## config.mk

```make
export PLATFORM = asap7
export DESIGN_NAME = mask_and_arbiter_flat
export DESIGN_NICKNAME = d
export VERILOG_FILES = /design/src/rtl/mask_and_arbiter_pkg.sv /design/src/rtl/mask_and_arbiter_if.sv /design/src/rtl/mask_and_arbiter_rr_arb2.sv /design/src/rtl/mask_and_arbiter.sv /design/src/flat_wrapper.sv
export SDC_FILE = /design/constraint.sdc
export NUM_CORES = 1
export LEC_CHECK = 0
export ABC_AREA = 1
export BUFFER_PORTS_ARGS = -buffer_cell BUFx4_ASAP7_75t_R
export CAP_MARGIN = 10
export CORE_ASPECT_RATIO = 1.75
export CORE_MARGIN = 1
export CORE_UTILIZATION = 45
export CORNER = WC
export DETAILED_ROUTE_END_ITERATION = 10
export PLACE_DENSITY = 0.68
export RECOVER_POWER = 100
export SYNTH_ARGS = -nofsm -noshare
export SYNTH_HDL_FRONTEND = slang
export SYNTH_SLANG_ARGS = --single-unit
```

## constraint.sdc

```tcl
# times in ps, capacitances in fF
create_clock -name clk -period 530 [get_ports clk]
set_input_delay 79.5 -clock clk [delete_from_list [all_inputs] [get_ports clk]]
set_output_delay 79.5 -clock clk [all_outputs]
set_load 1 [all_outputs]
```

## src/rtl/mask_and_arbiter_pkg.sv

```systemverilog
// Shared definitions for the mask_and_arbiter block.
// - state_e   : output-register FSM state (IDLE = empty, HOLD = result held)
// - SRC0/SRC1 : requester indices used by the arbiter and on out_src
package mask_and_arbiter_pkg;

    typedef enum logic {
        IDLE = 1'b0,
        HOLD = 1'b1
    } state_e;

    localparam logic SRC0 = 1'b0;
    localparam logic SRC1 = 1'b1;

endpackage : mask_and_arbiter_pkg

```

## src/rtl/mask_and_arbiter_if.sv

```systemverilog
// Handshake bundle between the two producers, the mask/arbiter block and the
// single consumer.
// - req0_*/req1_* : valid/data from each producer, ready back to it
// - out_*         : registered result (valid/data/src) to the consumer, ready back
// Modports: slave = the mask_and_arbiter block, master = producers + consumer.
interface mask_and_arbiter_if #(
    parameter int WIDTH = 8
);
    logic             req0_valid;
    logic [WIDTH-1:0] req0_data;
    logic             req0_ready;
    logic             req1_valid;
    logic [WIDTH-1:0] req1_data;
    logic             req1_ready;
    logic             out_valid;
    logic [WIDTH-1:0] out_data;
    logic             out_src;
    logic             out_ready;

    modport slave (
        input  req0_valid, req0_data,
        output req0_ready,
        input  req1_valid, req1_data,
        output req1_ready,
        output out_valid, out_data, out_src,
        input  out_ready
    );

    modport master (
        output req0_valid, req0_data,
        input  req0_ready,
        output req1_valid, req1_data,
        input  req1_ready,
        input  out_valid, out_data, out_src,
        output out_ready
    );
endinterface : mask_and_arbiter_if

```

## src/rtl/mask_and_arbiter_rr_arb2.sv

```systemverilog
// Two-way round-robin arbiter, purely combinational.
// - valid0/valid1 : request lines
// - rr_last       : index of the previous winner
// - en            : arbitration allowed this cycle
// - grant         : winning requester index (SRC0 when nothing wins)
// - gnt_valid     : a winner exists and en is high
module rr_arb2
    import mask_and_arbiter_pkg::*;
(
    input  logic valid0,
    input  logic valid1,
    input  logic rr_last,
    input  logic en,
    output logic grant,
    output logic gnt_valid
);

    // NOTE: every output gets a default before the if-chain so no path leaves
    // it unassigned, which would otherwise infer a latch.
    always_comb begin
        grant     = SRC0;
        gnt_valid = 1'b0;
        if (en) begin
            gnt_valid = valid0 | valid1;
            if (valid0 && valid1) begin
                // Contention: the requester that did not win last time goes.
                grant = (rr_last == SRC0) ? SRC1 : SRC0;
            end else if (valid1) begin
                grant = SRC1;
            end else begin
                grant = SRC0;
            end
        end
    end

endmodule : rr_arb2

```

## src/rtl/mask_and_arbiter.sv

```systemverilog
// Shared AND-mask datapath serving two requesters with round-robin arbitration.
// The accepted operand is masked and registered; the result is held until the
// consumer takes it, with a new operand accepted in the same cycle for full
// throughput.
// Ports:
// - clk, rst_n       : clock, asynchronous active-low reset
// - cfg_we, cfg_mask : mask write strobe and new mask value
// - mask_q           : current mask (resets to all ones)
// - done_cnt         : saturating count of delivered results
// - bus              : requester/consumer handshakes (slave modport)
module mask_and_arbiter
    import mask_and_arbiter_pkg::*;
#(
    parameter int WIDTH = 8,
    parameter int CNT_W = 16
) (
    input  logic             clk,
    input  logic             rst_n,
    input  logic             cfg_we,
    input  logic [WIDTH-1:0] cfg_mask,
    output logic [WIDTH-1:0] mask_q,
    output logic [CNT_W-1:0] done_cnt,
    mask_and_arbiter_if.slave bus
);

    state_e           state_q;
    state_e           state_d;
    logic             accept;
    logic             grant;
    logic             gnt_valid;
    logic             rr_last;
    logic             deliver;
    logic [WIDTH-1:0] win_data;
    logic [WIDTH-1:0] out_data_q;
    logic             out_src_q;

    // The output register can take a new result when it is empty, or when the
    // held result leaves in this same cycle.
    assign accept  = (state_q == IDLE) || ((state_q == HOLD) && bus.out_ready);
    assign deliver = (state_q == HOLD) && bus.out_ready;

    rr_arb2 u_arb (
        .valid0    (bus.req0_valid),
        .valid1    (bus.req1_valid),
        .rr_last   (rr_last),
        .en        (accept),
        .grant     (grant),
        .gnt_valid (gnt_valid)
    );

    assign win_data       = (grant == SRC1) ? bus.req1_data : bus.req0_data;
    assign bus.req0_ready = gnt_valid && (grant == SRC0);
    assign bus.req1_ready = gnt_valid && (grant == SRC1);

    // Outputs come straight from registers, so out_ready never reaches out_data.
    assign bus.out_valid = (state_q == HOLD);
    assign bus.out_data  = out_data_q;
    assign bus.out_src   = out_src_q;

    // FSM next state: a winner always fills the register; otherwise a taken
    // result empties it.
    always_comb begin
        state_d = state_q;
        if (gnt_valid) begin
            state_d = HOLD;
        end else if (deliver) begin
            state_d = IDLE;
        end
    end

    // NOTE: sequential state uses non-blocking assignments so every register
    // samples the pre-edge values of the others, matching the hardware.
    always_ff @(posedge clk or negedge rst_n) begin
        if (!rst_n) begin
            state_q <= IDLE;
        end else begin
            state_q <= state_d;
        end
    end

    // Result register and round-robin pointer. mask_q here is the value before
    // any same-cycle cfg write, so a new mask applies from the next accept on.
    always_ff @(posedge clk or negedge rst_n) begin
        if (!rst_n) begin
            out_data_q <= '0;
            out_src_q  <= SRC0;
            rr_last    <= SRC1;
        end else if (gnt_valid) begin
            out_data_q <= mask_q & win_data;
            out_src_q  <= grant;
            rr_last    <= grant;
        end
    end

    always_ff @(posedge clk or negedge rst_n) begin
        if (!rst_n) begin
            mask_q <= '1;
        end else if (cfg_we) begin
            mask_q <= cfg_mask;
        end
    end

    // Delivered-result counter sticks at all ones instead of wrapping.
    always_ff @(posedge clk or negedge rst_n) begin
        if (!rst_n) begin
            done_cnt <= '0;
        end else if (deliver && (done_cnt != '1)) begin
            done_cnt <= done_cnt + 1'b1;
        end
    end

endmodule : mask_and_arbiter

```

## src/flat_wrapper.sv

```systemverilog
// flat-port wrapper written by rule: the top's interface ports become plain ports
module mask_and_arbiter_flat import mask_and_arbiter_pkg::*;
#(
    parameter int WIDTH = 8,
    parameter int CNT_W = 16
)
  (clk, rst_n, cfg_we, cfg_mask, mask_q, done_cnt, bus_req0_valid, bus_req0_data, bus_req0_ready, bus_req1_valid, bus_req1_data, bus_req1_ready, bus_out_valid, bus_out_data, bus_out_src, bus_out_ready);
  mask_and_arbiter_if #(.WIDTH(WIDTH)) bus_i ();
  input  logic clk;
  input  logic rst_n;
  input  logic cfg_we;
  input  logic [WIDTH-1:0] cfg_mask;
  output logic [WIDTH-1:0] mask_q;
  output logic [CNT_W-1:0] done_cnt;
  input wire logic [$bits(bus_i.req0_valid)-1:0] bus_req0_valid;
  input wire logic [$bits(bus_i.req0_data)-1:0] bus_req0_data;
  output wire logic [$bits(bus_i.req0_ready)-1:0] bus_req0_ready;
  input wire logic [$bits(bus_i.req1_valid)-1:0] bus_req1_valid;
  input wire logic [$bits(bus_i.req1_data)-1:0] bus_req1_data;
  output wire logic [$bits(bus_i.req1_ready)-1:0] bus_req1_ready;
  output wire logic [$bits(bus_i.out_valid)-1:0] bus_out_valid;
  output wire logic [$bits(bus_i.out_data)-1:0] bus_out_data;
  output wire logic [$bits(bus_i.out_src)-1:0] bus_out_src;
  input wire logic [$bits(bus_i.out_ready)-1:0] bus_out_ready;
  assign bus_i.req0_valid = bus_req0_valid;
  assign bus_i.req0_data = bus_req0_data;
  assign bus_req0_ready = bus_i.req0_ready;
  assign bus_i.req1_valid = bus_req1_valid;
  assign bus_i.req1_data = bus_req1_data;
  assign bus_req1_ready = bus_i.req1_ready;
  assign bus_out_valid = bus_i.out_valid;
  assign bus_out_data = bus_i.out_data;
  assign bus_out_src = bus_i.out_src;
  assign bus_i.out_ready = bus_out_ready;
  mask_and_arbiter #(.WIDTH(WIDTH), .CNT_W(CNT_W)) u_core (.clk(clk), .rst_n(rst_n), .cfg_we(cfg_we), .cfg_mask(cfg_mask), .mask_q(mask_q), .done_cnt(done_cnt), .bus(bus_i));
endmodule
```

# Word level (Yosys, flattened, before mapping)
# Index checks and enable logic that the tools add are counted.
# word_totals
reg_bits,35
input_bits,30
out_inout_bits,36
wordCells,27
# op_classes
add_sub_neg,1
n_eq_ne,1
mux,8
bitwise_logic,4
n_reduce_logical,7
# ops
cell,count
$add A16 B1 Y16 const B,1
$ne A16 B16 Y1 const B,1
$and A8 B8 Y8,1
$mux W8,1
$mux W1,7
$logic_and A1 B1 Y1,5
$not A1 Y1,2
$reduce_bool A2 Y1,1
$logic_or A1 B1 Y1,1
$or A1 B1 Y1,1

# Depth between registers and ports, before layout
# Gate-level depths: netlist of run 1.
# depth
ltp_word,5
ltp_mapped,7
depth_no_buf,7

# Hierarchy
# From an unflattened synthesis of run 1, not the netlist that was laid out.
# hier_totals
cells_unflattened,236
area_unflattened_um2,31.172
# modules_own_cells
mod,instances,cells_per_inst,area_each_um2,seq_area_each_um2
mask_and_arbiter,1,232,30.633,13.268
rr_arb2,1,4,0.539,0.000

# Worst setup path after synthesis of run 1
# OpenSTA, ideal clock, no wires.
# synth_timing
kind,register to register
from,register u_core.done_cnt[2]
to,register u_core.done_cnt[6]
setup_time_ps,36.8
arrival_time_ps,365.8
required_time_ps,493.2
setup_slack_ps,127.4
stages_incl_launch_ff,7
path_buffers,0
period_less_slack_ps,402.6
path_cell_list,DFFASRHQNx1 NOR2x2 NAND2x2 NOR2x2 NAND2x1 AND2x2 XOR2x1
# synth_between
elab_chain_len,2
word_cells_on_any_way,3
classes_between,add/sub (1); eq/ne (1); reduce/logical (1)
# synth_lines
item,line_no,rtl
"start, declared",mask_and_arbiter.sv:22,"output logic [CNT_W-1:0] done_cnt,"
"start signal, assigned",mask_and_arbiter.sv:108,done_cnt <= done_cnt + 1'b1;
branches (longest 2 deep; another with $add A16 B1 Y16),n/a,
# Parallel ways; which one is timed is not known.
# A chain may end at the register's enable or synchronous reset.

# Final worst setup path of run 1
# layout_timing
from,register u_core.done_cnt[0]
to,register u_core.done_cnt[6]
# The elaborated chain is that of the path after synthesis.

==> results of run 1 <==
metal layers:
layer	GRT usage, %	wire length, um	up-vias
M5	3.531	30	0
M1	-	-	871
M3	18.44	356	86
M6	0	0	0
M2	12.02	183	1140
M4	3.725	50	35
M7	0	0	-
cell type report:
cell class | instances | area, sq um
clock buffers | 7 | 0.8894
clock inverters | 1 | 0.07290
fillers | 401 | 25.22
inverters | 55 | 2.435
multi-input cells | 137 | 14.42
flip-flops and latches | 35 | 13.27
well taps | 80 | 2.333
tie cells | 35 | 1.531
repair buffers | 69 | 6.896
power breakdown:
part / leakage (nW) / internal, mW / switching (mW)
sequential: 82.9 / 0.0687 / 0.0170
clock: 16.9 / 0.0250 / 0.0211
combinational: 326 / 0.0493 / 0.0452
cells in the final DEF (no fill, tap or decap):
cell                     count
DFFASRHQNx1_ASAP7_75t_R     35
AO21x1_ASAP7_75t_R          13
BUFx8_ASAP7_75t_R            1
INVx1_ASAP7_75t_R           54
XOR2x2_ASAP7_75t_R           9
OR3x1_ASAP7_75t_R            1
AOI21x1_ASAP7_75t_R          7
AND2x2_ASAP7_75t_R          11
XOR2x1_ASAP7_75t_R           1
AND3x1_ASAP7_75t_R           3
BUFx2_ASAP7_75t_R            5
TIEHIx1_ASAP7_75t_R         35
NOR2x1_ASAP7_75t_R          43
NOR3x1_ASAP7_75t_R           3
NAND3x1_ASAP7_75t_R          3
NOR2x2_ASAP7_75t_R           2
OAI22x1_ASAP7_75t_R          8
NAND2x1_ASAP7_75t_R         19
INVx3_ASAP7_75t_R            2
BUFx4_ASAP7_75t_R           69
OAI21x1_ASAP7_75t_R         13
AOI211x1_ASAP7_75t_R         1
BUFx10_ASAP7_75t_R           1
cell families (layout without fill, tap and decap cells):
group,Yosys count,count (layout),share of synthesized area [%]
other,1,35,0.1425
flip-flops,35,35,43.23
XOR/XNOR,10,10,5.273
AND/OR/NAND/NOR,85,85,26.41
buffers and inverters,60,132,9.264
AO/OA/AOI/OAI,42,42,15.68
stage by stage:
| step | utilization (%) | cells | hold slack (ps) | power, mW |
|---|---|---|---|---|
| finish | 62.39 | 419 | 36.18 | 0.2268 |
| global route | 62.39 | 419 | 30.48 | 0.2368 |
| CTS | 62.67 | 419 | 20.10 | 0.2311 |
| detailed placement | 61.24 | 411 | 82.91 | 0.1851 |
| global placement | 61.24 | 411 | 82.55 | 0.1844 |
| floorplan | - | 267 | 36.66 | 0.1480 |
critical path: cells and delay by family (launching register included):
family | cells | cell delay (ps)
and+or+nand+nor | 5 | 294
DFF | 1 | 115
xor gates and xnor gates | 1 | 32
state kept, by name (all words and copies together) (netlist names):
name and cells:
u_core.bus.out_data 8, u_core.bus.out_src 1, u_core.bus.out_valid 1, u_core.done_cnt 16
u_core.mask_q 8, u_core.rr_last 1
cell usage after synthesis (all sizes together):
master / count / area share (%)
NOR2: 45 / 13
BUF: 5 / 1.2
INV: 55 / 8.1
OAI22: 8 / 3.8
DFFASRHQN: 35 / 43
OR3: 1 / 0.29
XOR2: 10 / 5.3
TIEHI: 1 / 0.14
AO21: 13 / 3.7
AND2: 11 / 3.1
NAND2: 19 / 5.6
NAND3: 3 / 1.6
AOI21: 7 / 2.7
AOI211: 1 / 0.57
AND3: 3 / 0.86
OAI21: 13 / 4.9
NOR3: 3 / 1.6
worst min path at each step:
stage / slack, ps / endpoint / startpoint
5_1_grt: 30 / u_core.mask_q[3] / cfg_mask[3]
2_1_floorplan: 37 / u_core.mask_q[0] / rst_n
4_1_cts: 20 / u_core.done_cnt[12] / rst_n
3_3_place_gp: 83 / u_core.bus.out_data[5] / u_core.bus.out_data[5]
3_5_place_dp: 83 / u_core.bus.out_data[5] / u_core.bus.out_data[5]
6_report: 36 / u_core.mask_q[0] / cfg_mask[0]
==> flow_summary.yaml, run 1 <==
setup_path:
  critical_path.most_common_cell: "NAND2x1_ASAP7_75t_R"
  critical_path.endpoint_type: "flip-flop"
  timing.critical_path.to: "u_core.done_cnt[6]"
  rrSetupSlack_ps: 62
  crit_chain: "NOR2x2 -> NAND2x1 -> NOR2x1 -> NAND2x1 -> AND2x2 -> XOR2x1"
  timing_worst_setup_path_type: "reg -> reg"
  stage_delay_of_the_slowest_cell_on_the_critical_path_ps: 115
  cp_max_fo: 8
  start_kind: "flip-flop"
  reg2reg_from: "u_core.done_cnt[0]"
  critical_path.slowest_cell: "DFFASRHQNx1_ASAP7_75t_R"
  crit_start: "u_core.done_cnt[0]"
  crit_required_ps: 586
  data_arrival_at_the_endpoint_of_the_critical_path_ps: 524
  number_of_cells_on_the_worst_reg_to_reg_path: 6
  crit-reg2reg-capture: "u_core.done_cnt[6]"
timing:
  finalCritPeriodShare_pct: 88.22
  fin_tns_setup_ps: 0
  timing.final.max_slew_violations: 0
  fmax_mhz: 2139
  worstMarginPinSlew_ps: 261.7
  report.final.hold_viol_count: 0
  max-slew-margin-rel_pct: 18.23
  rsz0062_at_grt: "false"
  setup-violations-final: 0
  post-route-min-period_ps: 467.5
  setup_slack_ps: 62.46
  skew_ps: 4.633
floorplanning:
  ioPinCount: 66
  die_w_um: 8.242
  die_area_sq_um: 106.5
  initial_utilization_pct: 45.76
  die_height_um: 12.92
  rows: 40
  core_area_sq_um: 67.07
synth:
  synth_warnings: 1
  cell_area_after_synthesis_sq_um: 30.69
  seq_area_frac_synth_pct: 43.23
  avgSynthCellArea_sq_um: 0.1317
  postSynthCellCount: 233
  synth_cell_type_count: 22
  ys_seq_elements: 35
finish:
  post_route_cells_drive_above_1_share_pct: 29.50
  layout.nets: 368
  synthToLayoutAreaGrowth_pct: 36.34
  post-route-cell-area_sq_um: 41.84
  antenna_cells: 0
placement:
  io_buffers: 65
  dpl_worst_slack_ps: 101.1
  dp.final_hpwl_um: 524.9
  place_area_sq_um: 41.07
  gp_routability_congestion: 0.5443
clock_tree:
  post_cts.repair.setup_buffers: 0
  holdBufCountCts: 0
  cts-htree-levels: 2
  cts.root.buffer_cell: "BUFx4_ASAP7_75t_R"
  cts.clk_slew.worst_paths_ps: 34
  numCtsBuffers: 5
  skew_pair_late_insertion_delay_ps: 81
  postCtsResizedCells: 0
  tritoncts_sink_count: 35
  cts_buffer_depth: 2
  tritoncts: "done"
route:
  dr.pass1.iters: 3
  detail_route.iter0.violations: 33
  route.antenna.remaining_nets: 0
  wire_per_inst_um: 1.482
  post-route-drc-count: 0
  per_cell_via_count_in_the_routed_design: 5.088
  routed_wl_um: 621
  num_vias: 2132
power_and_ir_drop:
  power_density_mw_per_mm2: 5420
  p_leak_nw: 425.9
  vdd.ir_drop.worst_mv: 1.875
min_path:
  min_path_type: "in -> reg"
  timing.hold.worst_path_depth: 2
global_route:
  via_count_of_the_first_global_routing_pass: 2227
  global_route_wire_length_before_repair_um: 1008
  globalRouteOverflowTotal: 0
  grt.total_usage_pct: 7.778
  largest_net_degree_at_the_start_of_global_routing: 36
outcome:
  run_status: "complete, no violations"
flow_run:
  cap_violations: 0
(Power assumes the default switching activity.)
==> inputs of run 2 (changes only) <==
--- a/config.mk
+++ b/config.mk
@@ -5,15 +5,17 @@
 export SDC_FILE = /design/constraint.sdc
 export NUM_CORES = 1
 export LEC_CHECK = 0
-export ABC_AREA = 1
+export ABC_CLOCK_PERIOD_IN_PS = 530
 export BUFFER_PORTS_ARGS = -buffer_cell BUFx4_ASAP7_75t_R
 export CAP_MARGIN = 10
+export CELL_PAD_IN_SITES_DETAIL_PLACEMENT = 0
+export CELL_PAD_IN_SITES_GLOBAL_PLACEMENT = 1
 export CORE_ASPECT_RATIO = 1.75
 export CORE_MARGIN = 1
-export CORE_UTILIZATION = 45
+export CORE_UTILIZATION = 40
 export CORNER = WC
 export DETAILED_ROUTE_END_ITERATION = 10
-export PLACE_DENSITY = 0.68
+export PLACE_DENSITY = 0.78
 export RECOVER_POWER = 100
 export SYNTH_ARGS = -nofsm -noshare
 export SYNTH_HDL_FRONTEND = slang
==> flow_summary.yaml, run 2 <==
floorplanning:
  die_area_sq_um: 104.1
  ioPinCount: 66
  die_height_um: 12.77
  initial_utilization_pct: 41.28
  core_area_sq_um: 64.25
  rows: 39
  die_w_um: 8.155
timing:
  fin_tns_setup_ps: 0
  report.final.hold_viol_count: 0
  setup_slack_ps: 36.23
  worst_hold_slack_ps: 33.60
  post-route-min-period_ps: 493.8
  skew_ps: 8.608
  fmax_mhz: 2025
  setup-violations-final: 0
  finalCritPeriodShare_pct: 93.16
  timing.final.max_slew_violations: 0
  max-slew-margin-rel_pct: 20.06
  rsz0062_at_grt: "false"
  worstMarginPinSlew_ps: 255.8
min_path:
  min_path_type: "in -> reg"
synth:
  synth_top_flop_cell: "DFFASRHQNx1_ASAP7_75t_R"
  avgSynthCellArea_sq_um: 0.1441
  ys_seq_elements: 35
  library_cell_occupying_the_most_area_in_the_post_synthesis_netlist: "DFFASRHQNx1_ASAP7_75t_R"
  asyncSetResetFlopFracSynth_pct: 100.0
  synth_cell_count_leaders: "INVx1_ASAP7_75t_R, DFFASRHQNx1_ASAP7_75t_R, NOR2x1_ASAP7_75t_R"
  synth_warnings: 1
  yosysTopAreaCellShare_pct: 50.03
  cell_area_after_synthesis_sq_um: 26.52
  seq_area_frac_synth_pct: 50.03
  synth_cell_type_count: 25
  postSynthCellCount: 184
  synth.most_common_cell: "INVx1_ASAP7_75t_R"
  post_synth_main_area_contributors: "DFFASRHQNx1_ASAP7_75t_R, NOR2x1_ASAP7_75t_R, AO21x1_ASAP7_75t_R"
setup_path:
  critical_path.slowest_cell: "DFFASRHQNx1_ASAP7_75t_R"
  number_of_cells_on_the_worst_reg_to_reg_path: 5
  crit_required_ps: 451
  stage_delay_of_the_slowest_cell_on_the_critical_path_ps: 114
  cp_max_fo: 11
  crit_start: "u_core.bus.out_valid"
  data_arrival_at_the_endpoint_of_the_critical_path_ps: 414
  start_kind: "flip-flop"
  critical_path.endpoint_type: "output port"
  reg2reg_from: "u_core.done_cnt[7]"
  timing.critical_path.to: "bus_req1_ready"
  timing_worst_setup_path_type: "reg -> out"
  crit_chain: "OR2x2 -> NAND2x1 -> INVx2 -> BUFx4"
  rrSetupSlack_ps: 80
  crit-reg2reg-capture: "u_core.done_cnt[1]"
power_and_ir_drop:
  vdd.ir_drop.worst_mv: 1.593
  totalPowerFinal_mw: 0.1617
  power_density_mw_per_mm2: 4321
  p_leak_nw: 385.6
finish:
  final_common_cell: "BUFx4_ASAP7_75t_R"
  antenna_cells: 0
  largest_register_ffs: 16
  post-route-cell-area_sq_um: 37.43
  post_route_cells_drive_above_1_share_pct: 39.66
  postLayoutCoreUtil_pct: 58.25
  synthToLayoutAreaGrowth_pct: 41.12
  n_fill_cell: 404
  finish.cell_count_without_fillers: 368
  most_used_cells_in_the_layout_excluding_fill_and_tap_cells: "BUFx4_ASAP7_75t_R, INVx1_ASAP7_75t_R, DFFASRHQNx1_ASAP7_75t_R, TIEHIx1_ASAP7_75t_R, NOR2x1_ASAP7_75t_R"
  layout.nets: 319
  register_bank_with_the_most_flops: "u_core.done_cnt"
clock_tree:
  tritoncts: "done"
  cts_buffer_depth: 2
  postCtsResizedCells: 0
  cts-htree-levels: 2
  cts.clk_slew.worst_paths_ps: 49
  tritoncts_sink_count: 35
  holdBufCountCts: 0
  post_cts.repair.setup_buffers: 0
  numCtsBuffers: 5
  cts.root.buffer_cell: "BUFx2_ASAP7_75t_R"
  skew_pair_late_insertion_delay_ps: 80
global_route:
  via_count_of_the_first_global_routing_pass: 1906
  globalRouteOverflowTotal: 0
  grt.total_usage_pct: 6.849
  global_route_wire_length_before_repair_um: 882
  largest_net_degree_at_the_start_of_global_routing: 36
flow_run:
  cap_violations: 0
route:
  route.antenna.remaining_nets: 0
  detail_route.iter0.violations: 41
  num_vias: 1913
  per_cell_via_count_in_the_routed_design: 5.198
  post-route-drc-count: 0
  dr.pass1.iters: 3
  wire_per_inst_um: 1.459
  routed_wl_um: 537
placement:
  dp.final_hpwl_um: 432.9
  dpl_worst_slack_ps: 90.56
  io_buffers: 65
  gp_routability_congestion: 0.5441
  place_area_sq_um: 36.61
  placedCellCount: 357
outcome:
  run_status: "complete, no violations"
run 2: cell types whose count changed after synthesis, sizes merged, moves of 4 or more:
cell / change
OR5: +4
XNOR2: +11
OAI21: -12
AOI21: -5
OR4: +14
INV: -14
NOR2: -24
XOR2: -10
AO21: +7
AO22: +8
OR3: +4
NAND2: -16
OAI22: -8
run 2: cell families (layout without fill, tap and decap cells):
logic type,after synthesis,in the layout,share of synthesized area (%)
simple gates,59,59,21.99
buf+inv,45,117,8.026
flops,35,35,50.03
compound gates,33,33,13.03
xor+xnor,11,11,6.762
other cells,1,35,0.1649
run 2: how the worst min path moves through the flow:
stage                         from                  end  slack, ps  depth (start not counted)
2_1_floorplan                rst_n     u_core.mask_q[0]         37                          0
3_3_place_gp   u_core.done_cnt[15]  u_core.done_cnt[15]         87                          1
3_5_place_dp   u_core.done_cnt[15]  u_core.done_cnt[15]         88                          1
4_1_cts                      rst_n  u_core.done_cnt[13]         15                          1
5_1_grt                cfg_mask[2]     u_core.mask_q[2]         24                          2
6_report               cfg_mask[5]     u_core.mask_q[5]         34                          2
run 2: area by class of cell:
cell class | count | area [sq um] | area share (%)
clock buffers | 8 | 0.7873 | 2.104
well taps | 78 | 2.274 | 6.077
repair buffers | 68 | 6.823 | 18.23
flip-flops and latches | 35 | 13.27 | 35.45
tie cells | 35 | 1.531 | 4.090
multi-input cells | 103 | 10.94 | 29.22
inverters | 41 | 1.808 | 4.831
run 2: report_power, final:
group	switching [mW]	total (mW)	internal (mW)	leakage [nW]
clock network	0.0201	0.0389	0.0188	12.3
logic	0.0214	0.0548	0.0331	292
registers	0.00773	0.0680	0.0602	81.5
total	0.0492	0.162	0.112	386
run 2: critical path, delay by kind of cell, from the launching register on:
kind                   cells  cell delay (ps)
buffers and inverters      2              107
DFF                        1              114
and+or+nand+nor            2              114
run 2: layer usage:
layer | wire length (um) | track usage, %
M2 | 174 | 11.62
M6 | 0 | 0
M7 | 0 | 0
M5 | 28 | 3.273
M3 | 276 | 14.60
M4 | 58 | 4.198
==> inputs of run 3 (changes only) <==
--- a/config.mk
+++ b/config.mk
@@ -6,7 +6,7 @@
 export NUM_CORES = 1
 export LEC_CHECK = 0
 export ABC_CLOCK_PERIOD_IN_PS = 530
-export BUFFER_PORTS_ARGS = -buffer_cell BUFx4_ASAP7_75t_R
+export BUFFER_PORTS_ARGS = -buffer_cell BUFx2_ASAP7_75t_R
 export CAP_MARGIN = 10
 export CELL_PAD_IN_SITES_DETAIL_PLACEMENT = 0
 export CELL_PAD_IN_SITES_GLOBAL_PLACEMENT = 1
@@ -14,6 +14,7 @@
 export CORE_MARGIN = 1
 export CORE_UTILIZATION = 40
 export CORNER = WC
+export CTS_CLUSTER_SIZE = 8
 export DETAILED_ROUTE_END_ITERATION = 10
 export PLACE_DENSITY = 0.78
 export RECOVER_POWER = 100
==> flow_summary.yaml, run 3 (synthesis results as in run 2) <==
clock_tree:
  holdBufCountCts: 0
  cts.clk_slew.worst_paths_ps: 49
  postCtsResizedCells: 0
  skew_pair_late_insertion_delay_ps: 77
  numCtsBuffers: 5
  cts.root.buffer_cell: "BUFx2_ASAP7_75t_R"
  tritoncts: "done"
  post_cts.repair.setup_buffers: 0
  tritoncts_sink_count: 35
  cts-htree-levels: 2
  cts_buffer_depth: 2
timing:
  fmax_mhz: 2044
  finalCritPeriodShare_pct: 92.30
  rsz0062_at_grt: "false"
  worstMarginPinSlew_ps: 223.6
  skew_ps: 6.618
  max-slew-margin-rel_pct: 30.11
  timing.final.max_slew_violations: 0
  setup-violations-final: 0
  fin_tns_setup_ps: 0
  post-route-min-period_ps: 489.2
  report.final.hold_viol_count: 0
  worst_hold_slack_ps: 22.20
floorplanning:
  die_area_sq_um: 104.1
  initial_utilization_pct: 41.28
  core_area_sq_um: 64.25
  die_w_um: 8.155
  die_height_um: 12.77
  ioPinCount: 66
  rows: 39
power_and_ir_drop:
  power_density_mw_per_mm2: 4329
  vdd.ir_drop.worst_mv: 1.286
  p_leak_nw: 326.4
  totalPowerFinal_mw: 0.1536
finish:
  synthToLayoutAreaGrowth_pct: 33.81
  final_common_cell: "BUFx2_ASAP7_75t_R"
  antenna_cells: 0
  register_bank_with_the_most_flops: "u_core.done_cnt"
  layout.nets: 318
  post_route_cells_drive_above_1_share_pct: 39.45
  most_used_cells_in_the_layout_excluding_fill_and_tap_cells: "BUFx2_ASAP7_75t_R, INVx1_ASAP7_75t_R, DFFASRHQNx1_ASAP7_75t_R, TIEHIx1_ASAP7_75t_R, NOR2x1_ASAP7_75t_R"
  largest_register_ffs: 16
global_route:
  grt.total_usage_pct: 6.875
  via_count_of_the_first_global_routing_pass: 2000
  largest_net_degree_at_the_start_of_global_routing: 30
  globalRouteOverflowTotal: 0
  global_route_wire_length_before_repair_um: 894
setup_path:
  critical_path.endpoint_type: "output port"
  cp_max_fo: 11
  crit_required_ps: 451
  timing_worst_setup_path_type: "reg -> out"
  start_kind: "flip-flop"
  data_arrival_at_the_endpoint_of_the_critical_path_ps: 410
placement:
  io_buffers: 65
  gp_routability_congestion: 0.5446
  dp.final_hpwl_um: 436.6
route:
  wire_per_inst_um: 1.466
  num_vias: 1951
  per_cell_via_count_in_the_routed_design: 5.316
  routed_wl_um: 538
  dr.pass1.iters: 2
  detail_route.iter0.violations: 35
  route.antenna.remaining_nets: 0
  post-route-drc-count: 0
flow_run:
  cap_violations: 0
outcome:
  run_status: "complete, no violations"
min_path:
  min_path_type: "in -> reg"
==> run 3: changes by cell type in the layout (fill, tap and decap cells not counted) <==
| cell | previous run | this run |
|---|---|---|
| BUFx4_ASAP7_75t_R | 64 | 0 |
| BUFx2_ASAP7_75t_R | 10 | 73 |
==> run 3: power breakdown <==
group	internal, mW	total [mW]	switching [mW]
logic	0.0257	0.0472	0.0212
clock network	0.0188	0.0385	0.0197
registers	0.0602	0.0679	0.00764
==> run 3: stage by stage <==
step | setup WS (ps) | cells | instance area [sq um] | utilization (%)
finish | 40.80 | 367 | 35.49 | 55.23
global route | 9.203 | 367 | 35.49 | 55.23
CTS | 26.69 | 367 | 35.65 | 55.48
detailed placement | 95.67 | 359 | 34.86 | 54.25
global placement | 97.98 | 359 | 34.86 | 54.25
floorplan | 110.0 | 218 | 28.01 | -
==> run 3: final cells by class <==
cell class	count	area, sq um
fillers	383	28.77
flip-flops and latches	35	13.27
multi-input cells	103	10.94
repair buffers	67	4.884
well taps	78	2.274
inverters	41	1.808
tie cells	35	1.531
clock buffers	8	0.7873
==> run 3: path summary, 6_finish.rpt <==
kind / startpoint / endpoint / slack [ps] / depth (start not counted)
max in group asynchronous: rst_n / u_core.done_cnt[3] / 358 / 2
min in group asynchronous: rst_n / u_core.done_cnt[12] / 31 / 1
worst max register to register: u_core.done_cnt[7] / u_core.done_cnt[1] / 81 / 5
worst min-delay path: cfg_mask[7] / u_core.mask_q[7] / 22 / 2
worst max-delay path: u_core.bus.out_valid / bus_req1_ready / 41 / 4
worst min register to register: u_core.done_cnt[15] / u_core.done_cnt[15] / 88 / 1
==> run 3: metal layers <==
| metal | GRT usage (%) | vias to the layer above | routed length, um |
|---|---|---|---|
| M6 | 0 | 0 | 0 |
| M4 | 4.119 | 35 | 63 |
| M5 | 2.909 | 0 | 24 |
| M3 | 14.95 | 119 | 282 |
| M1 | - | 761 | - |
| M7 | 0 | - | 0 |
| M2 | 11.72 | 1036 | 167 |
==> run 3: worst max-delay path, stage by stage (launching register included) <==
cell and delay [ps]:
DFFASRHQNx1_ASAP7_75t_R 115, OR2x2_ASAP7_75t_R 53, NAND2x1_ASAP7_75t_R 62, INVx2_ASAP7_75t_R 54
BUFx2_ASAP7_75t_R 46
